### src/rtl/pipe_hazard_ctrl.sv
// rtl/pipe_hazard_ctrl.sv - pipeline stall/flush controller with mult/div busy tracking
// Derives register en/clr per stage from load-use, branch and mult/div hazards and M-stage exceptions.
module pipe_hazard_ctrl #(
  parameter int MULT_CYC = 5,
  parameter int DIV_CYC  = 10
) (
  input  logic        clk,
  input  logic        reset,
  input  logic [4:0]  RsD,
  input  logic [4:0]  RtD,
  input  logic        RsUseD,
  input  logic        RtUseD,
  input  logic        BranchD,
  input  logic        MdUseD,
  input  logic [4:0]  RegAddrE,
  input  logic        RegWriteE,
  input  logic        MemtoRegE,
  input  logic [4:0]  RegAddrM,
  input  logic        RegWriteM,
  input  logic        MemtoRegM,
  input  logic        MdStartE,
  input  logic        MdOpE,
  input  logic        ExcOccurM,
  output logic        StallF,
  output logic        StallD,
  output logic        StallE,
  output logic        StallM,
  output logic        ClrD,
  output logic        ClrE,
  output logic        ClrM,
  output logic        ClrW,
  output logic        PCExc,
  output logic        MdStartOK,
  output logic        MdBusy,
  output logic [31:0] StallCnt
);

  localparam int MAX_CYC = (DIV_CYC > MULT_CYC) ? DIV_CYC : MULT_CYC;
  localparam int CNT_W   = (MAX_CYC < 2) ? 1 : $clog2(MAX_CYC + 1);
  localparam logic [CNT_W-1:0] MULT_LOAD = CNT_W'(MULT_CYC);
  localparam logic [CNT_W-1:0] DIV_LOAD  = CNT_W'(DIV_CYC);

  typedef enum logic {
    S_IDLE = 1'b0,
    S_BUSY = 1'b1
  } md_state_t;

  md_state_t        state;
  md_state_t        state_next;
  logic [CNT_W-1:0] md_cnt;
  logic [CNT_W-1:0] md_cnt_next;
  logic [CNT_W-1:0] md_load;
  logic [31:0]      stall_cnt;

  logic e_hit;
  logic m_hit;
  logic load_use;
  logic branch_haz;
  logic start_ok;
  logic busy;
  logic md_haz;
  logic stall;

  // Register 0 is hardwired, so a zero destination never matches.
  assign e_hit = (RegAddrE != 5'd0) &&
                 ((RsUseD && (RsD == RegAddrE)) || (RtUseD && (RtD == RegAddrE)));
  assign m_hit = (RegAddrM != 5'd0) &&
                 ((RsUseD && (RsD == RegAddrM)) || (RtUseD && (RtD == RegAddrM)));

  assign load_use   = RegWriteE && MemtoRegE && e_hit;
  assign branch_haz = BranchD && ((RegWriteE && e_hit) ||
                                  (RegWriteM && MemtoRegM && m_hit));

  // A start younger than the committing exception must never launch.
  assign start_ok = MdStartE && !ExcOccurM;
  assign busy     = start_ok || (md_cnt != '0);
  assign md_haz   = MdUseD && busy;
  assign stall    = load_use || branch_haz || md_haz;
  assign md_load  = MdOpE ? DIV_LOAD : MULT_LOAD;

  assign StallE   = 1'b0;
  assign StallM   = 1'b0;
  assign StallCnt = stall_cnt;

  always_comb begin
    StallF    = 1'b0;
    StallD    = 1'b0;
    ClrD      = 1'b0;
    ClrE      = 1'b0;
    ClrM      = 1'b0;
    ClrW      = 1'b0;
    PCExc     = 1'b0;
    MdStartOK = 1'b0;
    MdBusy    = 1'b0;
    if (!reset) begin
      MdStartOK = start_ok;
      MdBusy    = busy;
      // Older instructions in W still retire, so ClrW stays low on an exception.
      if (ExcOccurM) begin
        ClrD  = 1'b1;
        ClrE  = 1'b1;
        ClrM  = 1'b1;
        PCExc = 1'b1;
      end else if (stall) begin
        StallF = 1'b1;
        StallD = 1'b1;
        ClrE   = 1'b1;
      end
    end
  end

  always_comb begin
    state_next  = state;
    md_cnt_next = md_cnt;
    case (state)
      S_IDLE: begin
        if (start_ok) begin
          md_cnt_next = md_load;
          state_next  = (md_load != '0) ? S_BUSY : S_IDLE;
        end
      end
      S_BUSY: begin
        // An in-flight operation is older than any exception and keeps counting.
        if (start_ok) begin
          md_cnt_next = md_load;
          state_next  = (md_load != '0) ? S_BUSY : S_IDLE;
        end else begin
          md_cnt_next = md_cnt - 1'b1;
          if (md_cnt == CNT_W'(1)) begin
            state_next = S_IDLE;
          end
        end
      end
      default: begin
        state_next  = S_IDLE;
        md_cnt_next = '0;
      end
    endcase
  end

  always_ff @(posedge clk) begin
    if (reset) begin
      state     <= S_IDLE;
      md_cnt    <= '0;
      stall_cnt <= 32'd0;
    end else begin
      state  <= state_next;
      md_cnt <= md_cnt_next;
      if (StallD && (stall_cnt != 32'hFFFF_FFFF)) begin
        stall_cnt <= stall_cnt + 32'd1;
      end
    end
  end

endmodule

### config.mk
export PLATFORM = ihp-sg13g2
export DESIGN_NAME = pipe_hazard_ctrl
export DESIGN_NICKNAME = d
export VERILOG_FILES = /design/src/rtl/pipe_hazard_ctrl.sv
export SDC_FILE = /design/constraint.sdc
export NUM_CORES = 1
export LEC_CHECK = 0
export BUFFER_PORTS_ARGS = -buffer_cell sg13g2_buf_2
export CORE_MARGIN = 20
export CORE_UTILIZATION = 45
export CTS_CLUSTER_DIAMETER = 60
export DETAILED_ROUTE_END_ITERATION = 12
export PLACE_DENSITY = 0.7
export RECOVER_POWER = 50
export SLEW_MARGIN = 20
export SYNTH_ARGS = -nofsm -noshare
export SYNTH_HDL_FRONTEND = slang
export SYNTH_SLANG_ARGS = --single-unit
### constraint.sdc
create_clock -name clk -period 1.9 [get_ports clk]
set_input_delay 0.095 -clock clk [delete_from_list [all_inputs] [get_ports clk]]
set_output_delay 0.095 -clock clk [all_outputs]
set_load 0.005 [all_outputs]
# Yosys cells after proc, flatten, opt, wreduce, memory -nomap -nowiden
# Cells that the tools add are included.
# word_totals
ff_bits,37
input_bits,33
out_inout_bits,43
elab_cells,57
# op_classes
addsub,2
eq_ne,7
mux,18
bitwise_logic,1
reduce_logical,26
# ops
operator,count
"32-bit by 1-bit adder with 32-bit output, second input constant",1
"32-bit inequality test, second input constant",1
5-bit equality test,4
1-bit logical AND,15
1-bit two-way mux,13
4-bit two-way mux,3
5-bit nonzero test,2
4-bit one-hot mux with 2 select lines,1
4-bit nonzero test,2
1-bit logical OR,6
"4-bit by 1-bit equality test with 1-bit output, second input constant",1
"4-bit by 1-bit subtractor with 4-bit output, second input constant",1
"2-bit inequality test, second input constant",1
1-bit one-hot mux with 2 select lines,1
1-bit zero test,1
1-bit NOT,1

# Longest topological paths before layout
# Gate-level depths: netlist (run 1).
# logic_depth
ltp_word,13
depth_mapped,9
mapped_depth_nobuf,8

# Worst setup path after synthesis (run 1)
# OpenSTA, ideal clock, no wires.
# synth_timing
path_type,flip-flop to flip-flop
start,"register stall_cnt[1], in the netlist StallCnt[1]"
end,"register stall_cnt[25], in the netlist StallCnt[25]"
setup_time_ns,0.118
arrival_time_ns,1.372
t_required_ns,1.782
slack_ns,0.410
stages_incl_launch_ff,10
path_buffers,2
period_less_slack_ns,1.490
path_cell_list,dfrbpq_1 -> and4_2 -> nand3_1 -> nor4_2 -> nand3_1 -> buf_4 -> buf_16 -> nand2_2 -> nor3_2 -> mux2_1
# synth_between
elab_chain_cells,2
word_cells_on_any_way,3
cone_classes,add/sub (1); eq/ne (1); reduce/logical (1)
# synth_lines
element,line_no,text
from (decl),53,logic [31:0] stall_cnt;
from (signal assigned),150,stall_cnt <= stall_cnt + 32'd1;
branches (longest 2 deep; another with 32-bit by 1-bit adder with 32-bit output),-,
# Parallel ways; which one is timed is not known.
# A chain may end at the register's enable or synchronous reset.

# Worst setup path after layout (run 1)
# layout_timing
start,"register stall_cnt[0], in the netlist StallCnt[0]"
end,"register stall_cnt[29], in the netlist StallCnt[29]"
# Same word-level chain as after synthesis.

==> results of run 1 <==
final cells by class:
class,instances,area [um^2],area share
multi-input combinational,224,2400,0.441
clock inverter,3,16.3,0.00300
inverter,12,65.3,0.0120
clock buffer,9,131,0.0240
sequential,37,1810,0.333
timing repair buffer,92,733,0.134
tie,40,290,0.0533
stage by stage:
step	std cells	worst slack, ns
6_report	417	0.237
5_1_grt	417	0.0853
4_1_cts	417	0.219
3_5_place_dp	405	0.265
3_3_place_gp	405	0.283
2_1_floorplan	332	0.410
Yosys cell counts:
| cell | number | area, um^2 |
|---|---|---|
| dfrbpq_1 | 37 | 1810 |
| a21oi_1 | 25 | 227 |
| o21ai_1 | 25 | 227 |
| nor2_1 | 23 | 167 |
| xor2_1 | 17 | 247 |
| nor2b_1 | 16 | 145 |
| buf_1 | 15 | 109 |
| mux2_1 | 15 | 272 |
| nor3_1 | 15 | 136 |
| inv_1 | 12 | 65.3 |
| nand3_1 | 12 | 109 |
| nand2_1 | 10 | 72.6 |
| and2_1 | 8 | 72.6 |
| nand4_1 | 8 | 87.1 |
| or3_1 | 8 | 102 |
| and3_1 | 6 | 76.2 |
| nor4_1 | 6 | 65.3 |
| xnor2_1 | 6 | 87.1 |
| nand3b_1 | 5 | 63.5 |
| nand2b_1 | 4 | 36.3 |
| nand2_2 | 3 | 32.7 |
| nor3_2 | 3 | 49.0 |
| a22oi_1 | 2 | 21.7 |
| and4_2 | 2 | 32.7 |
| buf_4 | 2 | 29.0 |
| or3_2 | 2 | 29.0 |
| buf_16 | 1 | 45.4 |
| buf_8 | 1 | 23.6 |
| nor4_2 | 1 | 21.8 |
| or2_1 | 1 | 9.07 |
| or4_1 | 1 | 14.5 |
| tiehi | 1 | 7.26 |
| tielo | 1 | 7.26 |
final timing paths:
path	start	end	slack, ns	cells past startpoint
worst max register to register	StallCnt[0]$_SDFFE_PP0P_	StallCnt[29]$_SDFFE_PP0P_	0.24	7
worst max-delay path	StallCnt[0]$_SDFFE_PP0P_	StallCnt[29]$_SDFFE_PP0P_	0.24	7
worst min-delay path	MdOpE	md_cnt[1]$_SDFFE_PP0P_	0.12	3
worst min register to register	StallCnt[30]$_SDFFE_PP0P_	StallCnt[30]$_SDFFE_PP0P_	0.31	2
critical path: stages, from the launching register on:
cell,delay [ns]
dfrbpq_1,0.24
and4_2,0.22
nand3_1,0.17
nor4_2,0.19
buf_1,0.18
nand3_1,0.17
nor3_1,0.18
mux2_1,0.20
flip-flops by register name (all words and copies together) (netlist names):
register	count
state	1
md_cnt	4
StallCnt	32
power by group:
part           switching (mW)  internal [mW]  total (mW)
Combinational          0.0757         0.0606       0.136
Sequential            0.00775           1.07        1.07
Clock                   0.177          0.178       0.356
routing by layer:
| layer | share of wire | vias to the layer above | wire length [um] | GRT usage |
|---|---|---|---|---|
| Metal1 | - | 1255 | - | - |
| Metal3 | 0.44 | 10 | 3940 | 0.0994 |
| Metal4 | 0.0061 | 0 | 54 | 0 |
| Metal2 | 0.55 | 975 | 4860 | 0.162 |
| Metal5 | 0 | - | 0 | 0 |
logic make-up (layout without fill, tap and decap cells):
kind of cell | Yosys count | in the layout
AO/OA/AOI/OAI | 52 | 52
XOR/XNOR | 23 | 23
buffers and inverters | 31 | 116
flip-flops | 37 | 37
multiplexers | 15 | 15
other | 2 | 40
AND/OR/NAND/NOR | 134 | 134
==> results.py, run 1 <==
metrics = {
    "timing": {
        "fmax_ghz": 0.601,
        "finalSetupViolations": 0,
        "drv_fanout": 0,
        "final-max-slew-violation-count": 0,
        "min_period_over_period": 0.875,
        "slew_headroom": 0.912,
        "post-route-min-period_ns": 1.66,
        "hold_viol_final": 0,
        "holdWs_ns": 0.120,
        "finalSetupTns_ns": 0,
        "tightest_slew_ns": 0.220,
        "finClkSkew_ns": 0.00708,
        "rsz0062_at_grt": "false",
    },
    "clocking": {
        "hold_buffers": 0,
        "cts_buffer_depth": 2,
        "clock_sinks": 37,
        "cts-buffers-inserted": 9,
        "htree_levels": 3,
        "post_cts_resize_count": 0,
        "cts_root_buf": "buf_4",
        "clk_pin_slew_worst_paths_ns": 0.05,
        "clk_latency_ns": 0.23,
        "tritoncts": "done",
        "post-cts-setup-buffers": 0,
    },
    "worst_setup_path": {
        "critPathKind": "reg2reg",
        "arrival_ns": 1.77,
        "worstPathMaxFanout": 7,
        "start_kind": "register",
        "cp-end-kind": "register",
        "required_ns": 2.01,
    },
    "cells_and_area": {
        "n_antenna_cell": 0,
        "stdcell_area_mm2": 0.00545,
        "final_layout_size_suffix_gt1_frac": 0.134,
        "utilization": 0.578,
        "layout_commonest_cell": "buf_1",
        "final_nets": 449,
        "area_delta_synth_final_pct": 21.1,
        "fill_cells": 572,
        "mostFrequentLayoutCells": "buf_1 (56), dfrbpq_1 (37), tiehi (37), buf_2 (36)",
    },
    "die": {
        "die_h_um": 140,
        "rows": 25,
        "taps": 0,
        "initial_utilization": 0.477,
        "dieWidth_um": 140,
        "die-area_mm2": 0.0196,
        "core_area_mm2": 0.00943,
        "io_pins": 76,
    },
    "logic_synthesis": {
        "synth_warnings": 1,
        "netlist_area_mm2": 0.00450,
        "ys_seq_area_frac": 0.403,
        "synth_compound_area_frac": 0.106,
        "synthSimpleGateAreaFrac": 0.293,
        "synth_xor_xnor_area_share": 0.0742,
        "avgSynthCellArea_um2": 15.3,
        "synth_comb_area_leader": "simple AND/OR/NAND/NOR gates",
        "postSynthCellCount": 294,
        "synthMuxAreaShare": 0.0605,
        "synth-seq-cells": 37,
        "yosysUniqueCellTypes": 33,
    },
    "global_routing": {
        "antenna_found_initial": 0,
        "grt_max_degree": 9,
        "grt_pass1_wl_um": 14000,
        "grt_util_all_layers": 0.0634,
        "grt_pass1_vias": 2298,
        "gr-total-overflow": 0,
    },
    "placed_design": {
        "numPortBuffers": 72,
        "dpl_cell_area_mm2": 0.00537,
        "place.gp.congestion": 0.585,
        "dp_hpwl_um": 7310,
    },
    "drt": {
        "wl_per_cell_um": 21.2,
        "dr.pass1.iters": 4,
        "ant_nets": 0,
        "drc": 0,
        "wl_um": 8850,
        "via_per_inst": 5.37,
        "drt_iter0_drc": 106,
        "via_count": 2240,
    },
    "worst_hold_path": {
        "hp-class": "in2reg",
    },
    "power": {
        "ir_drop_mv": 1.81,
        "pwr_density_cell_mw_per_mm2": 287,
        "p_leak_nw": 261,
        "finalPower_mw": 1.57,
    },
    "outcome": {
        "outcome": "finished, final reports clean",
    },
    "run": {
        "maxCapViolCount": 0,
    },
}
No activity file was read; power rests on OpenSTA's default activity.
==> run 2: changes to the inputs <==
- clock period: 1.9 -> 2.1 ns (I/O delays scaled with it)
==> results.py, run 2 (synthesis gave the netlist of run 1 again) <==
metrics = {
    "outcome": {
        "outcome": "finished, final reports clean",
    },
    "worst_setup_path": {
        "critPathKind": "reg2reg",
        "start_kind": "register",
        "arrival_ns": 1.80,
        "cp-end-kind": "register",
        "required_ns": 2.21,
        "worstPathMaxFanout": 6,
    },
    "drt": {
        "dr.pass1.iters": 4,
        "via_per_inst": 5.42,
        "routed-wl-metal3_um": 4120,
        "drc": 0,
        "ant_nets": 0,
        "wl_per_cell_um": 21.3,
        "wl_metal2_um": 4660,
        "wl_um": 8910,
        "route.metal4.wl_um": 135,
        "via_count": 2265,
        "drt_iter0_drc": 71,
    },
    "cells_and_area": {
        "utilization": 0.579,
        "n_antenna_cell": 0,
        "final_layout_size_suffix_gt1_frac": 0.136,
        "layout_commonest_cell": "buf_1",
        "fin_cells": 418,
        "area_delta_synth_final_pct": 21.3,
        "largest_reg_flops": 32,
        "final_nets": 450,
        "mostFrequentLayoutCells": "buf_1 (56), dfrbpq_1 (37), tiehi (37), buf_2 (37)",
    },
    "power": {
        "switching_share": 0.169,
        "ir_drop_mv": 2.29,
        "pwr-share-comb": 0.087,
        "p_leak_nw": 265,
        "pwr_density_cell_mw_per_mm2": 260,
        "p_int_mw": 1.18,
        "p_clk_frac": 0.229,
        "pwr-share-seq": 0.683,
        "power_switching_mw": 0.240,
    },
    "global_routing": {
        "grt_use_metal2": 0.157,
        "busiest_layer": "Metal2",
        "antenna_found_initial": 0,
        "metal3_usage": 0.104,
        "grt_pass1_wl_um": 14100,
        "grt_util_all_layers": 0.0640,
        "gr-total-overflow": 0,
        "grtUsagemetal4": 0.00119,
        "grt_max_degree": 9,
        "grt_pass1_vias": 2363,
    },
    "timing": {
        "tightest_slew_ns": 0.233,
        "finalSetupTns_ns": 0,
        "hold_viol_final": 0,
        "drv_fanout": 0,
        "rsz0062_at_grt": "false",
        "min_period_over_period": 0.804,
        "fmax_ghz": 0.592,
        "slew_headroom": 0.907,
        "finalSetupViolations": 0,
        "setup_slack_ns": 0.411,
        "post-route-min-period_ns": 1.69,
        "finClkSkew_ns": 0.00506,
        "final-max-slew-violation-count": 0,
    },
    "run": {
        "maxCapViolCount": 0,
    },
    "die": {
        "rows": 25,
        "die_h_um": 140,
        "io_pins": 76,
        "die-area_mm2": 0.0196,
        "core_area_mm2": 0.00943,
        "initial_utilization": 0.477,
        "dieWidth_um": 140,
        "taps": 0,
    },
    "placed_design": {
        "dp_cells": 406,
        "dp_hpwl_um": 7260,
        "numPortBuffers": 72,
        "preCtsSetupSlack_ns": 0.450,
        "place.gp.congestion": 0.587,
    },
    "clocking": {
        "cts-buffers-inserted": 9,
        "post_cts_resize_count": 0,
        "clk_pin_slew_worst_paths_ns": 0.04,
        "cts_root_buf": "buf_4",
        "post-cts-setup-buffers": 0,
        "htree_levels": 3,
        "hold_buffers": 0,
        "clock_sinks": 37,
        "cts_buffer_depth": 2,
        "clk_latency_ns": 0.23,
        "tritoncts": "done",
    },
    "worst_hold_path": {
        "hp-class": "in2reg",
    },
}
==> run 2: through the flow <==
step	cell area (um^2)	hold slack [ns]	total power [mW]
2_1_floorplan	4780	0.267	1.06
3_3_place_gp	5380	0.280	1.10
3_5_place_dp	5380	0.277	1.11
4_1_cts	5520	0.0326	1.43
5_1_grt	5460	0.0225	1.47
6_report	5460	0.0368	1.42
==> run 2: critical path, stage by stage (launching register included) <==
cell	delay, ns
dfrbpq_1	0.24
and4_2	0.22
nand3_1	0.18
nor4_2	0.21
nand3_1	0.14
buf_1	0.13
buf_1	0.13
nand3_1	0.11
nor3_1	0.07
mux2_1	0.13
==> run 2: worst paths after layout <==
path                                           startpoint                         to  cells past startpoint  slack (ns)
worst max-delay path             StallCnt[1]$_SDFFE_PP0P_  StallCnt[10]$_SDFFE_PP0P_                      9        0.41
worst min-delay path                                reset  StallCnt[27]$_SDFFE_PP0P_                      2        0.04
worst max register to register   StallCnt[1]$_SDFFE_PP0P_  StallCnt[10]$_SDFFE_PP0P_                      9        0.41
worst min register to register  StallCnt[30]$_SDFFE_PP0P_  StallCnt[30]$_SDFFE_PP0P_                      2        0.31
==> run 2: layer usage <==
metal / share of wire / vias up
Metal3: 0.46 / 26
Metal5: 0 / -
Metal4: 0.015 / 0
Metal2: 0.52 / 981
Metal1: - / 1258
==> run 2: layout make-up <==
type	count	area, um^2
fill	555	3980
inverter	12	65.3
multi-input combinational	224	2400
sequential	37	1810
timing repair buffer	93	742
tie	40	290
clock buffer	9	131
clock inverter	3	16.3
==> run 2: power groups by stage <==
| stage | combinational, mW | clock (mW) | sequential (mW) |
|---|---|---|---|
| global route | 0.140 | 0.359 | 0.971 |
| detailed placement | 0.124 | 0 | 0.982 |
| finish | 0.124 | 0.326 | 0.971 |
| CTS | 0.125 | 0.336 | 0.970 |
| floorplan | 0.0757 | 0 | 0.981 |
| global placement | 0.121 | 0 | 0.982 |
==> run 3: changes to the inputs <==
- PLACE_DENSITY: 0.7 -> 0.73
- clock period: 2.1 -> 1.4 ns (I/O delays scaled with it)
==> results.py, run 3 (synthesis gave the netlist of run 1 again) <==
metrics = {
    "outcome": {
        "outcome": "finished, violations left",
        "violations": "negative setup slack",
    },
    "clocking": {
        "htree_levels": 3,
        "clk_pin_slew_worst_paths_ns": 0.04,
        "tritoncts": "done",
        "clock_sinks": 37,
        "cts_buffer_depth": 2,
        "hold_buffers": 0,
        "clk_latency_ns": 0.22,
        "cts-buffers-inserted": 9,
        "cts_root_buf": "buf_4",
    },
    "cells_and_area": {
        "n_antenna_cell": 0,
        "final_nets": 494,
        "layout_commonest_cell": "buf_2",
        "stdcell_area_mm2": 0.00608,
        "area_delta_synth_final_pct": 35.1,
        "final_layout_size_suffix_gt1_frac": 0.275,
        "largest_reg_flops": 32,
        "mostFrequentLayoutCells": "buf_2 (79), buf_1 (57), tiehi (37)",
    },
    "timing": {
        "setup_slack_ns": -0.0411,
        "fmax_ghz": 0.694,
        "rsz0062_at_grt": "true",
        "post-route-min-period_ns": 1.44,
        "finalSetupViolations": 7,
        "drv_fanout": 0,
        "slew_headroom": 0.914,
        "tightest_slew_ns": 0.215,
        "final-max-slew-violation-count": 0,
        "finClkSkew_ns": 0.00614,
        "holdWs_ns": 0.0838,
        "min_period_over_period": 1.03,
        "hold_viol_final": 0,
    },
    "worst_setup_path": {
        "r2r-start": "StallCnt[2]$_SDFFE_PP0P_",
        "crit_buf_inv": 2,
        "required_ns": 1.51,
        "worstPathMaxFanout": 4,
        "cp_top_family": "simple AND/OR/NAND/NOR gates",
        "path_common_cell": "nand3_1",
        "slowest_delay_ns": 0.19,
        "start_kind": "register",
        "r2r_cells": 8,
        "slowest_stage": "dfrbpq_2",
        "critPathKind": "reg2reg",
        "r2r_end": "StallCnt[28]$_SDFFE_PP0P_",
        "arrival_ns": 1.55,
        "cp-end-kind": "register",
        "path_cells": "and4_2 > nand3_1 > nor4_2 > buf_2 > nand3_1 > buf_1 > nor3_2 > mux2_1",
        "r2r_slack_ns": -0.04,
    },
    "placed_design": {
        "dpl_cell_area_mm2": 0.00568,
        "place.gp.congestion": 0.602,
        "numPortBuffers": 72,
        "dp_hpwl_um": 7980,
    },
    "die": {
        "dieWidth_um": 140,
        "initial_utilization": 0.477,
        "core_area_mm2": 0.00943,
        "die-area_mm2": 0.0196,
        "rows": 25,
        "io_pins": 76,
        "taps": 0,
        "die_h_um": 140,
    },
    "global_routing": {
        "antenna_found_initial": 0,
        "gr-total-overflow": 0,
        "grt_pass1_wl_um": 15300,
        "grt_pass1_vias": 2508,
        "grt_util_all_layers": 0.0690,
        "grt_max_degree": 9,
    },
    "worst_hold_path": {
        "holdPathStages": 3,
        "whs_endpoint": "md_cnt[3]$_SDFFE_PP0P_",
        "hp-class": "in2reg",
        "hold_start": "MdOpE",
    },
    "drt": {
        "via_count": 2473,
        "route.metal4.wl_um": 191,
        "via_per_inst": 5.31,
        "ant_nets": 0,
        "wl_um": 10100,
        "dr.pass1.iters": 4,
        "wl_per_cell_um": 21.6,
        "drt_iter0_drc": 127,
        "routed-wl-metal3_um": 4350,
        "drc": 0,
        "wl_metal2_um": 5550,
        "top_layer": "Metal4",
    },
    "power": {
        "ir_drop_mv": 2.11,
        "p_leak_nw": 242,
        "pwr_density_cell_mw_per_mm2": 361,
    },
    "run": {
        "maxCapViolCount": 0,
    },
}
[run 3: cell count changes in the layout (fill, tap and decap cells not counted), moves of 3 or more]
cell	previous run	this run
nor3_2	3	12
dfrbpq_2	0	12
buf_8	0	3
nor3_1	15	6
dfrbpq_1	37	25
buf_2	37	79
[run 3: through the flow]
step	instances	setup WS [ns]	setup TNS [ns]	total power, mW	utilization
floorplan	332	-0.00133	-0.00169	1.59	-
global placement	436	-0.0151	-0.0247	1.67	0.602
detailed placement	436	-0.0794	-0.236	1.68	0.602
CTS	458	-0.0472	-0.528	2.20	0.628
global route	466	-0.121	-2.47	2.28	0.644
finish	466	-0.0411	-0.0762	2.20	0.644
[run 3: final cells by class]
cell class,instances,area (um^2)
Sequential cell,37,1830
Fill cell,487,3350
Clock buffer,13,160
Clock inverter,3,16.3
Timing Repair Buffer,137,1230
Multi-Input combinational cell,224,2480
Inverter,12,65.3
Tie cell,40,290
[run 3: report_power, final]
group | total (mW) | internal [mW] | switching [mW]
clock network | 0.523 | 0.274 | 0.249
logic | 0.217 | 0.0995 | 0.117
registers | 1.46 | 1.45 | 0.00794
total | 2.20 | 1.82 | 0.374
[run 3: routing by layer]
layer | track usage | vias up
Metal1 | - | 1350
Metal3 | 0.107 | 27
Metal2 | 0.178 | 1096
Metal5 | 0 | -
Metal4 | 0 | 0
[run 3: repair_timing]
item	4_1_cts	5_1_grt
setup buffers	6	8
hold endpoints to repair	0	0
pin swaps	11	12
gates resized for setup	6	15
setup endpoints to repair	14	33
[run 3: how the worst max path moves through the flow]
stage,slack (ns),end,cells past startpoint,from
2_1_floorplan,-0.001,StallCnt[25]$_SDFFE_PP0P_,9,StallCnt[16]$_SDFFE_PP0P_
3_3_place_gp,-0.02,StallCnt[29]$_SDFFE_PP0P_,7,StallCnt[3]$_SDFFE_PP0P_
3_5_place_dp,-0.08,StallCnt[28]$_SDFFE_PP0P_,7,StallCnt[18]$_SDFFE_PP0P_
4_1_cts,-0.05,StallCnt[7]$_SDFFE_PP0P_,9,StallCnt[15]$_SDFFE_PP0P_
5_1_grt,-0.12,StallCnt[2]$_SDFFE_PP0P_,9,StallCnt[17]$_SDFFE_PP0P_
6_report,-0.04,StallCnt[28]$_SDFFE_PP0P_,8,StallCnt[2]$_SDFFE_PP0P_
[run 3: worst min-delay path: cells and delay by family]
family	cells	cell delay [ns]
buf+inv	1	0.06
compound gates	2	0.15
